$ cat config.mk
export PLATFORM = ihp-sg13g2
export DESIGN_NAME = kernel_avg_acc
export DESIGN_NICKNAME = d
export VERILOG_FILES = /design/src/rtl/kernel_avg_acc.sv
export SDC_FILE = /design/constraint.sdc
export NUM_CORES = 1
export LEC_CHECK = 0
export ABC_AREA = 1
export BUFFER_PORTS_ARGS = -buffer_cell sg13g2_buf_4
export CAP_MARGIN = 20
export CORE_MARGIN = 22
export CORE_UTILIZATION = 55
export DETAILED_ROUTE_END_ITERATION = 10
export PLACE_DENSITY = 0.82
export SETUP_SLACK_MARGIN = 0.1
export SLEW_MARGIN = 0
export SYNTH_ARGS = -nofsm -noshare
export SYNTH_HDL_FRONTEND = slang
export SYNTH_SLANG_ARGS = --single-unit
$ cat constraint.sdc
create_clock -name clk -period 6.7 [get_ports clk]
set_clock_uncertainty 0.15 [all_clocks]
set_input_delay 1.34 -clock clk [delete_from_list [all_inputs] [get_ports clk]]
set_output_delay 1.34 -clock clk [all_outputs]
set_load 0.1 [all_outputs]
$ cat src/rtl/kernel_avg_acc.sv
// Accumulate-and-average unit: sums one window of 2^LOG2K unsigned samples and
// holds the exact sum plus the rounded mean until downstream accepts them.
module kernel_avg_acc #(
    parameter int W     = 16,
    parameter int LOG2K = 2
) (
    input  logic                 clk,
    input  logic                 rst,
    input  logic                 clr,
    input  logic [W-1:0]         in_data,
    input  logic                 in_valid,
    output logic                 in_ready,
    output logic [W+LOG2K-1:0]   out_sum,
    output logic [W-1:0]         out_avg,
    output logic                 out_valid,
    input  logic                 out_ready
);

    localparam int SW = W + LOG2K;
    localparam logic [LOG2K-1:0] LAST = LOG2K'((1 << LOG2K) - 1);
    localparam logic [SW:0]      HALF = (SW + 1)'(1 << (LOG2K - 1));

    typedef enum logic {ACC, HOLD} state_t;

    state_t           state;
    logic [SW-1:0]    acc;
    logic [LOG2K-1:0] cnt;
    logic [SW-1:0]    next_sum;
    logic [SW:0]      rounded;
    logic             take;
    logic             unused_bits;

    assign take     = in_valid && in_ready;
    assign next_sum = acc + SW'(in_data);
    // One extra bit so the rounding constant can never wrap the window sum.
    assign rounded  = {1'b0, next_sum} + HALF;
    assign unused_bits = ^{rounded[SW], rounded[LOG2K-1:0]};

    // NOTE: all state is updated with non-blocking assignments so every register
    // samples the pre-edge values, independent of statement order.
    always_ff @(posedge clk) begin
        if (rst) begin
            state     <= ACC;
            acc       <= '0;
            cnt       <= '0;
            out_sum   <= '0;
            out_avg   <= '0;
            out_valid <= 1'b0;
            in_ready  <= 1'b1;
        end else begin
            case (state)
                ACC: begin
                    if (clr) begin
                        acc <= '0;
                        cnt <= '0;
                    end else if (take) begin
                        if (cnt == LAST) begin
                            out_sum   <= next_sum;
                            out_avg   <= rounded[SW-1:LOG2K];
                            acc       <= '0;
                            cnt       <= '0;
                            state     <= HOLD;
                            in_ready  <= 1'b0;
                            out_valid <= 1'b1;
                        end else begin
                            acc <= next_sum;
                            cnt <= cnt + 1'b1;
                        end
                    end
                end
                HOLD: begin
                    // clr is deliberately ignored here so a finished result is never lost.
                    if (out_ready) begin
                        state     <= ACC;
                        in_ready  <= 1'b1;
                        out_valid <= 1'b0;
                    end
                end
                default: begin
                    state     <= ACC;
                    in_ready  <= 1'b1;
                    out_valid <= 1'b0;
                end
            endcase
        end
    end

endmodule

# Yosys cells after proc, flatten, opt, wreduce, memory -nomap -nowiden
# Index checks and enable logic that the tools add are counted.
[totals]
inputBits = 21
register_bits = 57
[classes]
bitwise = 2
n_reduce_logical = 5
n_eq_ne = 5
add_sub_neg = 3
n_mux = 21
[ops]
columns = ["op", "n"]
rows = [
  ["two-way mux 18 bit", 3],
  ["adder 18 x 16 -> 18 bit", 1],
  ["adder 18 x 2 -> 18 bit, second input constant", 1],
  ["two-way mux 1 bit", 12],
  ["!= test 2 bit, second input constant", 4],
  ["AND reduction 4 bit", 2],
  ["two-way mux 2 bit", 3],
  ["case mux 1 bit (2 select lines)", 3],
  ["adder 2 x 1 -> 2 bit, second input constant", 1],
  ["== test 2 bit, second input constant", 1],
  ["NOT 1 bit", 2],
  ["AND reduction 2 bit", 1],
  ["nonzero test 2 bit", 1],
  ["logical AND 1 bit", 1],
]

# Logic depth before layout (Yosys ltp)
# Gate-level depths: netlist of the first run.
[logic_depth]
word_depth = 5
ltp_mapped = 26
mapped_depth_nobuf = 26

# Worst setup path before layout of the first run
# Ideal clock, no wire load.
[synth_path]
path_kind = "input to register"
startpoint = "input port in_data[0]"
endpoint = "register out_avg[15]"
setup_time_ns = 0.126
n_path_buf = 0
t_arrival_ns = 3.060
path_stages = 22
path_slack_ns = 3.364
cell_sequence = "nand2_2 -> o21ai_1 -> nand2_1 -> nand2_2 -> xor2_1 -> nand2_2 -> nor2_2 -> nand2_2 -> nor2_2 -> nand2_2 -> nor2_2 -> nand2_2 -> nor2_2 -> nand2_2 -> nor2_2 -> nand2_2 -> nor2_2 -> nor2b_2 -> nand2_2 -> nand2_1 -> nand3_1 -> a21oi_1"
[synth_between]
elab_chain_len = 2
[synth_lines]
columns = ["item", "line_no", "text"]
rows = [
  ["from (decl)", "10", "input logic [W-1:0] in_data,"],
  ["adder 18 x 16 -> 18 bit", "34", "assign next_sum = acc + SW'(in_data);"],
  ["adder 18 x 2 -> 18 bit", "36", "assign rounded = {1'b0, next_sum} + HALF;"],
  ["to (signal assigned)", "59", "out_avg <= rounded[SW-1:LOG2K];"],
  ["to (decl)", "14", "output logic [W-1:0] out_avg,"],
]
# Every way passes these cells.
# A chain may end at the register's enable or synchronous reset.

# Worst setup path in the final report of the first run
# Ends and elaborated chain as after synthesis.

==> summary.txt, run 1 <==
Outcome
  • Status: finished with violations
  • Failing checks: max-fanout violations

Synthesis
  • Leading area contributor after synthesis: dfrbpq_1
  • Yosys warns: 1
  • Compound-cell area share of the yosys netlist: between 15 and 20%
  • Cell Area, Synth: between 5000 and 6000 um2
  • Post-Syn Area per Cell: between 10 and 15 um2
  • Synth top area cells: dfrbpq_1 48%, nand2_1 10%, a21oi_1 7.1%
  • Cell variety after synth: 22
  • Post-synthesis xor/xnor area fraction: roughly 7.3%
  • Register bit total from synthesis: 57
  • Simple-gate share of the synthesized area: between 20% and 30%
  • Cells after synthesis: 401
  • Mux cell area share after synthesis: 0%
  • Synth top area share: 48.45%
  • Register area share after synthesis: 48.45%
  • Largest family of logic cells by synthesized area: simple AND/OR/NAND/NOR gates

GRT
  • First-pass GRT wire length: approximately 18 mm
  • Grt total ovfl: 0
  • Total GRT Usage: under 10%
  • Largest net degree at the start of global routing: 17
  • Initial antenna violation count: 0
  • Number of global-route vias before repair: 2,985

Finish
  • Multi-input gate area: 2605 um2
  • Fillers: between 400 and 500
  • Antenna Cells: 0
  • Synth-to-layout area growth: 29.46%
  • Layout cell share with drive strength beyond 1: between 10% and 20%
  • Final nets: between 500 and 600
  • Register area: between 2000 and 3000 um2

Critical path
  • CP top delay family: simple AND/OR/NAND/NOR gates
  • Critical path required time: slightly below 7 ns
  • Critical-path top delay cell: xnor2_1
  • Crit-path max FO: 4
  • Crit end category: register
  • WP data arrival: 3.43 ns
  • Max stage delay on crit path: about 0.22 ns
  • Critical Path Most Common Cell: nand2_1
  • Reg2Reg Launch Point: acc[0]$_SDFFE_PP0P_
  • Critical path buffers and inverters: 1
  • R2R cell count: 24
  • Reg-to-reg endpoint: out_avg[15]$_SDFFE_PP0P_
  • Startpoint class of the critical path: primary input
  • Reg2Reg Setup Slack: 4.18 ns
  • WS Path Type: primary input to register

Clock network
  • CTS Sinks: 57
  • CTS buffer count: 17
  • Clock root cell: buf_4
  • CTS resizes: 0
  • Worst skew pair latency: between 0.3 and 0.4 ns
  • Hold-fix buffers at CTS: 0
  • Htree depth: 4
  • Postcts setup bufs: 0
  • Clock-pin slew on the worst setup and hold paths: about 0.030 ns
  • CTS tree: built
  • Clock buffer depth: 2

Die
  • N_taps: 0
  • DIE AREA: ~21,000 um2
  • Die Width: around 150 um
  • Initial Utilization: approximately 57%
  • Core area: about 10,000 um2
  • Chip Height: roughly 150 um
  • FP Rows: 26
  • Io pins: 57

Routing
  • Routed Wire Length: ~11 mm
  • Via/cell ratio: between 5 and 6
  • Via count: roughly 2,900
  • DRC violations left: 0
  • Average wire per standard cell: slightly above 20 um
  • Drt first pass iters: 4
  • DR iter-0 viols: about 190
  • Post-DRT Antenna Nets: 0

Worst hold path
  • Min-Delay Endpoint: out_valid$_SDFFE_PP0P_
  • Hold path depth: 2
  • Hold crit path type: register to register
  • Hold_sp: out_valid$_SDFFE_PP0P_

Pwr
  • Worst VDD drop: about 0.0013 V
  • Power density cells: 110.8 nW/um2
  • Power after layout: just over 0.0008 W
  • Leakage power: 208.1 nW

Timing
  • Total negative slack: 0 ns
  • Final worst path period share: between 50 and 60%
  • Least-Margin Pin Slew: approximately 0.25 ns
  • Slew HR: between 80% and 90%
  • Setup violations, final: 0
  • Max-fanout violation count: 1
  • F_max: approximately 300 MHz
  • Final Hold Viols: 0
  • Worst hold slack: between 0.15 and 0.2 ns
  • Unrepaired setup endpoints after global routing: no
  • Max-slew violation count: 0
  • Minimum clock period: roughly 3.4 ns

Placement
  • Final GP Congestion: around 0.5
  • DP HPWL: 9.037 mm
  • I/O Buffers: 56

Flow run
  • Max Cap Viol: 0
[tightest hold or removal path: cells and delay by family, from the launching register on]
kind,cells,cell delay [ns]
flip-flops,1,0.18
AND/OR/NAND/NOR,1,0.04
AO/OA/AOI/OAI,1,0.05
[power breakdown]
group / internal, W / total (W) / switching, W
registers: 0.000467 / 0.000469 / 0.00000261
clock network: 0.000183 / 0.000287 / 0.000104
logic: 0.0000253 / 0.0000710 / 0.0000457
[cell families after synthesis]
family | count (synthesis)
AO/OA/AOI/OAI | 99
XOR/XNOR | 29
buffers and inverters | 61
flip-flops | 57
other | 1
AND/OR/NAND/NOR | 154
[Yosys cell counts]
| cell type | count |
|---|---|
| a21o_1 | 3 |
| a21oi_1 | 45 |
| a22oi_1 | 12 |
| buf_1 | 13 |
| buf_2 | 1 |
| dfrbpq_1 | 57 |
| inv_1 | 47 |
| nand2_1 | 81 |
| nand2_2 | 12 |
| nand2b_1 | 5 |
| nand3_1 | 14 |
| nand3b_1 | 1 |
| nor2_1 | 22 |
| nor2_2 | 8 |
| nor2b_1 | 1 |
| nor2b_2 | 1 |
| nor3_1 | 2 |
| o21ai_1 | 39 |
| or2_1 | 7 |
| tiehi | 1 |
| xnor2_1 | 18 |
| xor2_1 | 11 |
[how the worst max path moves through the flow]
stage	start	to	slack (ns)	depth (start not counted)
floorplan	in_data[0]	out_avg[15]$_SDFFE_PP0P_	3.36	22
global placement	in_data[0]	out_avg[15]$_SDFFE_PP0P_	3.14	23
detailed placement	in_data[0]	out_avg[15]$_SDFFE_PP0P_	2.99	24
CTS	in_data[0]	out_avg[15]$_SDFFE_PP0P_	3.33	24
global route	in_data[0]	out_avg[15]$_SDFFE_PP0P_	3.09	25
finish	in_data[0]	out_avg[15]$_SDFFE_PP0P_	3.32	25
[cell usage in the layout, fill, tap and decap left out]
master,n
nor2_1,22
xnor2_1,18
xor2_1,11
nor3_1,2
nor2_2,8
dfrbpq_1,57
nor2b_1,1
a21o_1,3
nor2b_2,1
a21oi_1,45
nand3b_1,1
nand2b_1,5
o21ai_1,39
buf_1,21
a22oi_1,12
inv_1,54
nand2_1,81
buf_8,16
nand3_1,14
nand2_2,12
buf_4,57
or2_1,7
tiehi,57
[metrics by stage]
step	cell area [um2]	util [%]	cells	setup WS [ns]
global route	7463	74.27	544	3.089
finish	7463	74.27	544	3.325
floorplan	6171	-	457	3.364
CTS	7463	74.27	544	3.332
detailed placement	7033	69.99	520	2.991
global placement	7033	69.99	520	3.139
[layer usage]
metal   track usage [%]  vias up  wire (um)
Metal4          0.04325        0        422
Metal1                -     1557          -
Metal3            11.83       78       5029
Metal5                0        -          0
Metal2            19.16     1283       5843
[flip-flops by register name, indices dropped and copies added (netlist names)]
register / cells
cnt: 2
out_valid: 1
state: 1
in_ready: 1
out_avg: 16
out_sum: 18
acc: 18
[area by class of cell]
cell class | instances | area share (%)
tie | 57 | 5.543
inverter | 47 | 3.428
clock inverter | 7 | 0.5106
multi-input combinational | 282 | 34.91
clock buffer | 17 | 5.252
sequential | 57 | 37.42
timing repair buffer | 77 | 12.93
Note: power is estimated with default switching activity, not from simulation.
==> inputs of run 2 (changes only) <==
- ABC_AREA: 1 -> 0
- PLACE_DENSITY: 0.82 -> 0.8
- clock period: 6.7 -> 3.2 ns (I/O delays scaled with it)
==> summary.txt, run 2 <==
Outcome
  • Failing checks: max-fanout violations
  • Status: finished with violations

Synthesis
  • Yosys warns: 1
  • Commonest cells post-synth: 62 x nor2_1, 57 x dfrbpq_1, 52 x nand2_1, 39 x a21oi_1, 26 x xnor2_1
  • Register bit total from synthesis: between 50 and 60
  • Post-Syn Area per Cell: ~15 um2
  • Top-count cell post-synth: nor2_1
  • Synth top area share: ~42%
  • Register area share after synthesis: a little over two fifths
  • Synth top area cells: dfrbpq_1 42%, nor2_1 6.8%, nand2_1 5.7%
  • Leading area contributor after synthesis: dfrbpq_1
  • Cell variety after synth: 34
  • Cells after synthesis: 453
  • Cell Area, Synth: between 6000 and 7000 um2
  • Synth Flop Type: dfrbpq_1

GRT
  • Initial antenna violation count: 0
  • Largest net degree at the start of global routing: 17
  • Grt total ovfl: 0
  • Total GRT Usage: 7.874%
  • Number of global-route vias before repair: 3,483
  • First-pass GRT wire length: roughly 21 mm

Critical path
  • Max stage delay on crit path: 0.31 ns
  • Critical path buffers and inverters: 2
  • Critical Path Most Common Cell: a221oi_1
  • Crit end category: register
  • WS Path Type: primary input to register
  • Critical-path cell list: buf_4 -> a22oi_1 -> a221oi_1 -> or3_1 -> a221oi_1 -> buf_1 -> nor4_2 -> nor4_2 -> o21ai_1 -> a221oi_1 -> xnor2_1 -> nand3b_1 -> and4_1
  • Critical path required time: between 3 and 4 ns
  • WP data arrival: around 2.8 ns
  • Crit-path max FO: 5
  • Critical-path top delay cell: a221oi_1
  • CP top delay family: compound AO/OA/AOI/OAI gates
  • Startpoint class of the critical path: primary input

Pwr
  • Sw power: 0.0003247 W
  • Leakage power: ~260 nW
  • Sw Ratio: about a fifth
  • Power density cells: 214.1 nW/um2
  • Clk pwr share: 34.6%
  • Logic pwr share: 9.0%
  • Reg power frac: 56.4%
  • Worst VDD drop: ~0.0045 V
  • Internal power: between 0.001 and 0.0015 W

Routing
  • Via count: roughly 3,400
  • Drt first pass iters: 4
  • Routed Wire Length: 13.04 mm
  • DR WL Metal3: around 6 mm
  • DRC violations left: 0
  • DR iter-0 viols: ~230
  • Wire length on Metal2: 6.675 mm
  • Via/cell ratio: a little under 6
  • DR WL Metal4: a little under 500 um
  • Average wire per standard cell: between 20 and 25 um
  • Post-DRT Antenna Nets: 0

Timing
  • Minimum clock period: 2.687 ns
  • F_max: 372.1 MHz
  • Final worst path period share: 83.98%
  • Slew HR: roughly 88%
  • Max-slew violation count: 0
  • Max-fanout violation count: 1
  • Total negative slack: 0 ns
  • Setup violations, final: 0
  • Least-Margin Pin Slew: 0.3133 ns
  • Final Hold Viols: 0
  • Unrepaired setup endpoints after global routing: no
  • Worst hold slack: around 0.15 ns

Finish
  • Biggest regs: acc x18, out_sum x18, out_avg x16
  • Synth-to-layout area growth: 23.42%
  • Final cell count without fillers: approximately 590
  • Most frequent cells in the layout: 62 x nor2_1, 57 x dfrbpq_1, 57 x tiehi, 57 x buf_4, 52 x nand2_1
  • Fillers: around 570
  • Final nets: roughly 600
  • Final instance area: 8138 um2
  • Leading cell type in the layout, fill and taps excluded: nor2_1
  • Antenna Cells: 0
  • Util after Layout: 70.56%
  • Layout cell share with drive strength beyond 1: between 10% and 20%

Die
  • Core area: 11,530 um2
  • FP Rows: 28
  • Initial Utilization: a little under three fifths
  • N_taps: 0
  • DIE AREA: approximately 24,000 um2
  • Die Width: 153.5 um
  • Io pins: 57
  • Chip Height: 153.5 um

Placement
  • I/O Buffers: 56
  • Placed cell count: ~560
  • Final GP Congestion: a little over 0.5
  • Post-DP Area: a little under 8000 um2
  • DP HPWL: approximately 10 mm

Clock network
  • Postcts setup bufs: 0
  • CTS tree: built
  • CTS Sinks: 57
  • Clock root cell: buf_4
  • CTS resizes: 0
  • Clock buffer depth: 2
  • Hold-fix buffers at CTS: 0
  • Htree depth: 4
  • Worst skew pair latency: between 0.3 and 0.4 ns
  • Clock-pin slew on the worst setup and hold paths: 0.03 ns
  • CTS buffer count: 17

Worst hold path
  • Hold crit path type: register to register

Flow run
  • Max Cap Viol: 0
[run 2: changes by cell type after synthesis, moves of 12 or more]
| cell | delta |
|---|---|
| o21ai_1 | -20 |
| nand2_2 | -12 |
| nor3_1 | +17 |
| nand2_1 | -29 |
| nor2_1 | +40 |
| inv_1 | -25 |
[run 2: final timing paths]
| path | depth (start not counted) | start | slack, ns | end |
|---|---|---|---|---|
| min reg2reg | 2 | out_sum[13]$_SDFFE_PP0P_ | 0.15 | out_sum[13]$_SDFFE_PP0P_ |
| max | 13 | in_data[0] | 0.51 | out_avg[14]$_SDFFE_PP0P_ |
| max reg2reg | 12 | acc[0]$_SDFFE_PP0P_ | 0.66 | out_avg[14]$_SDFFE_PP0P_ |
| min | 2 | out_sum[13]$_SDFFE_PP0P_ | 0.15 | out_sum[13]$_SDFFE_PP0P_ |
[run 2: worst min-delay path, cell delays in order (launching register included)]
cell	delay [ns]
dfrbpq_1	0.18
nand2_1	0.03
a21oi_1	0.05
[run 2: logic make-up (layout without fill, tap and decap cells)]
| kind of cell | count (synthesis) | count (layout) | share of synthesized area, % |
|---|---|---|---|
| xor gates and xnor gates | 41 | 41 | 9.027 |
| AOI/OAI and AO/OA | 90 | 90 | 13.78 |
| other | 1 | 57 | 0.1101 |
| DFF | 57 | 57 | 42.36 |
| and+or+nand+nor | 207 | 207 | 27.58 |
| buffers and inverters | 55 | 131 | 6.605 |
| muxes | 2 | 2 | 0.5504 |
[run 2: power groups by stage]
| stage | Clock [W] | Sequential, W | Combinational [W] |
|---|---|---|---|
| after CTS | 0.000614 | 0.000983 | 0.000153 |
| after detailed placement | 0 | 0.000993 | 0.000152 |
| after global placement | 0 | 0.000992 | 0.000148 |
| final | 0.000603 | 0.000983 | 0.000156 |
| after global routing | 0.000642 | 0.000984 | 0.000172 |
| after floorplan | 0 | 0.000990 | 0.000114 |
[run 2: area by class of cell]
cell class | instances | area (um2) | share of cell area, %
multi-input cells | 340 | 3358 | 41.27
flip-flops and latches | 57 | 2792 | 34.31
repair buffers | 85 | 1023 | 12.58
tie cells | 57 | 413.7 | 5.084
clock buffers | 17 | 391.9 | 4.816
inverters | 22 | 119.8 | 1.472
clock inverters | 7 | 38.10 | 0.4682
[run 2: per-layer routing]
layer	GRT usage (%)	vias to the layer above	part of all wire (%)
Metal1	-	1776	-
Metal2	19.84	1516	51
Metal3	12.52	87	45
Metal4	0	2	3.8
Metal5	0	-	0.023
[run 2: per-stage QoR]
stage	setup WS, ns	total power, W
detailed placement	0.2336	0.001145
CTS	0.5668	0.001750
global placement	0.3351	0.001140
global route	0.3626	0.001798
floorplan	0.5872	0.001104
finish	0.5126	0.001743
==> inputs of run 3 (changes only) <==
- CORE_UTILIZATION: 55 -> 53
- PLACE_DENSITY: 0.8 -> 0.81
- clock period: 3.2 -> 2.2 ns (I/O delays scaled with it)
==> summary.txt, run 3 (synthesis gave the netlist of run 2 again) <==
Outcome
  • Status: finished with violations
  • Failing checks: max-fanout violations, negative setup slack

GRT
  • Total GRT Usage: 8.360%
  • First-pass GRT wire length: 23.00 mm
  • Routing usage on Metal4: 0.4031%
  • Grt total ovfl: 0
  • Initial antenna violation count: 0
  • Grt peak-use layer: Metal2
  • Largest net degree at the start of global routing: 17
  • Number of global-route vias before repair: between 3,000 and 4,000
  • GRT Metal2 Usage: 21.75%
  • Metal3 usage: 12.49%

Timing
  • Unrepaired setup endpoints after global routing: yes
  • Max-fanout violation count: 1
  • Final worst path period share: 107.3%
  • Final setup margin: -0.1600 ns
  • Minimum clock period: around 2.4 ns
  • Slew HR: between 80% and 90%
  • Worst hold slack: around 0.11 ns
  • F_max: 423.7 MHz
  • Max-slew violation count: 0
  • Least-Margin Pin Slew: roughly 0.32 ns
  • Setup violations, final: 14
  • Final Hold Viols: 0

Pwr
  • Worst VDD drop: roughly 0.0067 V
  • Leakage power: 259.4 nW
  • Power density cells: ~290 nW/um2

Die
  • N_taps: 0
  • Io pins: 57
  • Initial Utilization: about 54%
  • FP Rows: 29
  • Die Width: about 160 um
  • DIE AREA: 24,190 um2
  • Chip Height: roughly 160 um
  • Core area: between 10,000 and 15,000 um2

Routing
  • Via count: around 3,700
  • DRC violations left: 0
  • Routed Wire Length: roughly 15 mm
  • DR iter-0 viols: roughly 300
  • Via/cell ratio: around 5.5
  • Average wire per standard cell: between 20 and 25 um
  • Post-DRT Antenna Nets: 0
  • Drt first pass iters: 4

Clock network
  • CTS buffer count: 17
  • Clock root cell: buf_4
  • CTS tree: built
  • CTS Sinks: 57
  • Hold-fix buffers at CTS: 0
  • Clock-pin slew on the worst setup and hold paths: 0.03 ns
  • Worst skew pair latency: ~0.33 ns
  • Htree depth: 4
  • Clock buffer depth: 2

Finish
  • Antenna Cells: 0
  • Most frequent cells in the layout: 92 x buf_1, 59 x buf_4, 57 x tiehi
  • Final instance area: between 9000 and 10,000 um2
  • Biggest regs: acc x18, out_sum x18, out_avg x16
  • Final nets: 691
  • Synth-to-layout area growth: 37.53%
  • Layout cell share with drive strength beyond 1: 20.44%
  • Leading cell type in the layout, fill and taps excluded: buf_1

Critical path
  • Crit-path max FO: 5
  • WS Path Type: register to register
  • Crit end category: register
  • Reg2Reg Setup Slack: -0.16 ns
  • Critical path required time: roughly 2.3 ns
  • Startpoint class of the critical path: register
  • WP data arrival: approximately 2.4 ns

Worst hold path
  • Hold crit path type: primary input to register

Placement
  • DP HPWL: about 11 mm
  • Final GP Congestion: roughly 0.48
  • I/O Buffers: 56
  • Post-DP Area: 8217 um2

Flow run
  • Max Cap Viol: 0
-- run 3: changes by cell type in the layout (fill, tap and decap cells not counted), sizes merged --
cell / change
buf: +90
-- run 3: metal layers --
layer   vias up  wire (um)
Metal2     1653       7926
Metal1     1963          -
Metal3      107       6143
Metal4        0        791
Metal5        -          0
-- run 3: worst paths after layout --
kind / depth (start not counted) / endpoint / from
worst max-delay path: 14 / out_avg[13]$_SDFFE_PP0P_ / acc[1]$_SDFFE_PP0P_
worst min-delay path: 2 / out_sum[16]$_SDFFE_PP0P_ / rst
worst max register to register: 14 / out_avg[13]$_SDFFE_PP0P_ / acc[1]$_SDFFE_PP0P_
worst min register to register: 2 / out_sum[5]$_SDFFE_PP0P_ / out_sum[5]$_SDFFE_PP0P_
-- run 3: timing repair --
action | in CTS | in global routing
endpoints found under the setup margin | 15 | 25
resized for setup | 7 | 42
setup buffers | 18 | 8
pin swaps | 17 | 23
-- run 3: report_power, final --
part           switching, W  total (W)  internal, W
sequential        0.0000107    0.00143      0.00142
clock              0.000328   0.000885     0.000557
combinational      0.000171   0.000302     0.000131
total              0.000510    0.00262      0.00211
-- run 3: final cells by class --
class	count	area, um2
repair buffers	175	1809
clock inverters	7	38.10
fillers	547	3139
flip-flops and latches	57	2800
clock buffers	17	391.9
tie cells	57	413.7
multi-input cells	340	3496
inverters	22	119.8
-- run 3: critical path: stages, from the launching register on --
cell      delay (ns)
dfrbpq_2        0.20
a22oi_1         0.13
a221oi_1        0.09
or3_1           0.21
a221oi_1        0.19
buf_2           0.15
nor4_2          0.05
nor4_2          0.18
o21ai_1         0.13
buf_2           0.11
xnor2_1         0.14
nor3_2          0.19
or2_1           0.12
nand3_1         0.10
a21oi_1         0.10
-- run 3: per-stage QoR --
step	total power [W]	std cells	utilization (%)	worst slack, ns	TNS [ns]
after floorplan	0.001610	509	-	-0.1974	-1.021
after global placement	0.001693	625	67.32	-0.3192	-3.216
after detailed placement	0.001702	625	67.32	-0.3982	-4.690
after CTS	0.002593	667	72.22	-0.06548	-0.3059
after global routing	0.002699	675	74.29	-0.2884	-3.610
final	0.002617	675	74.29	-0.1600	-1.159
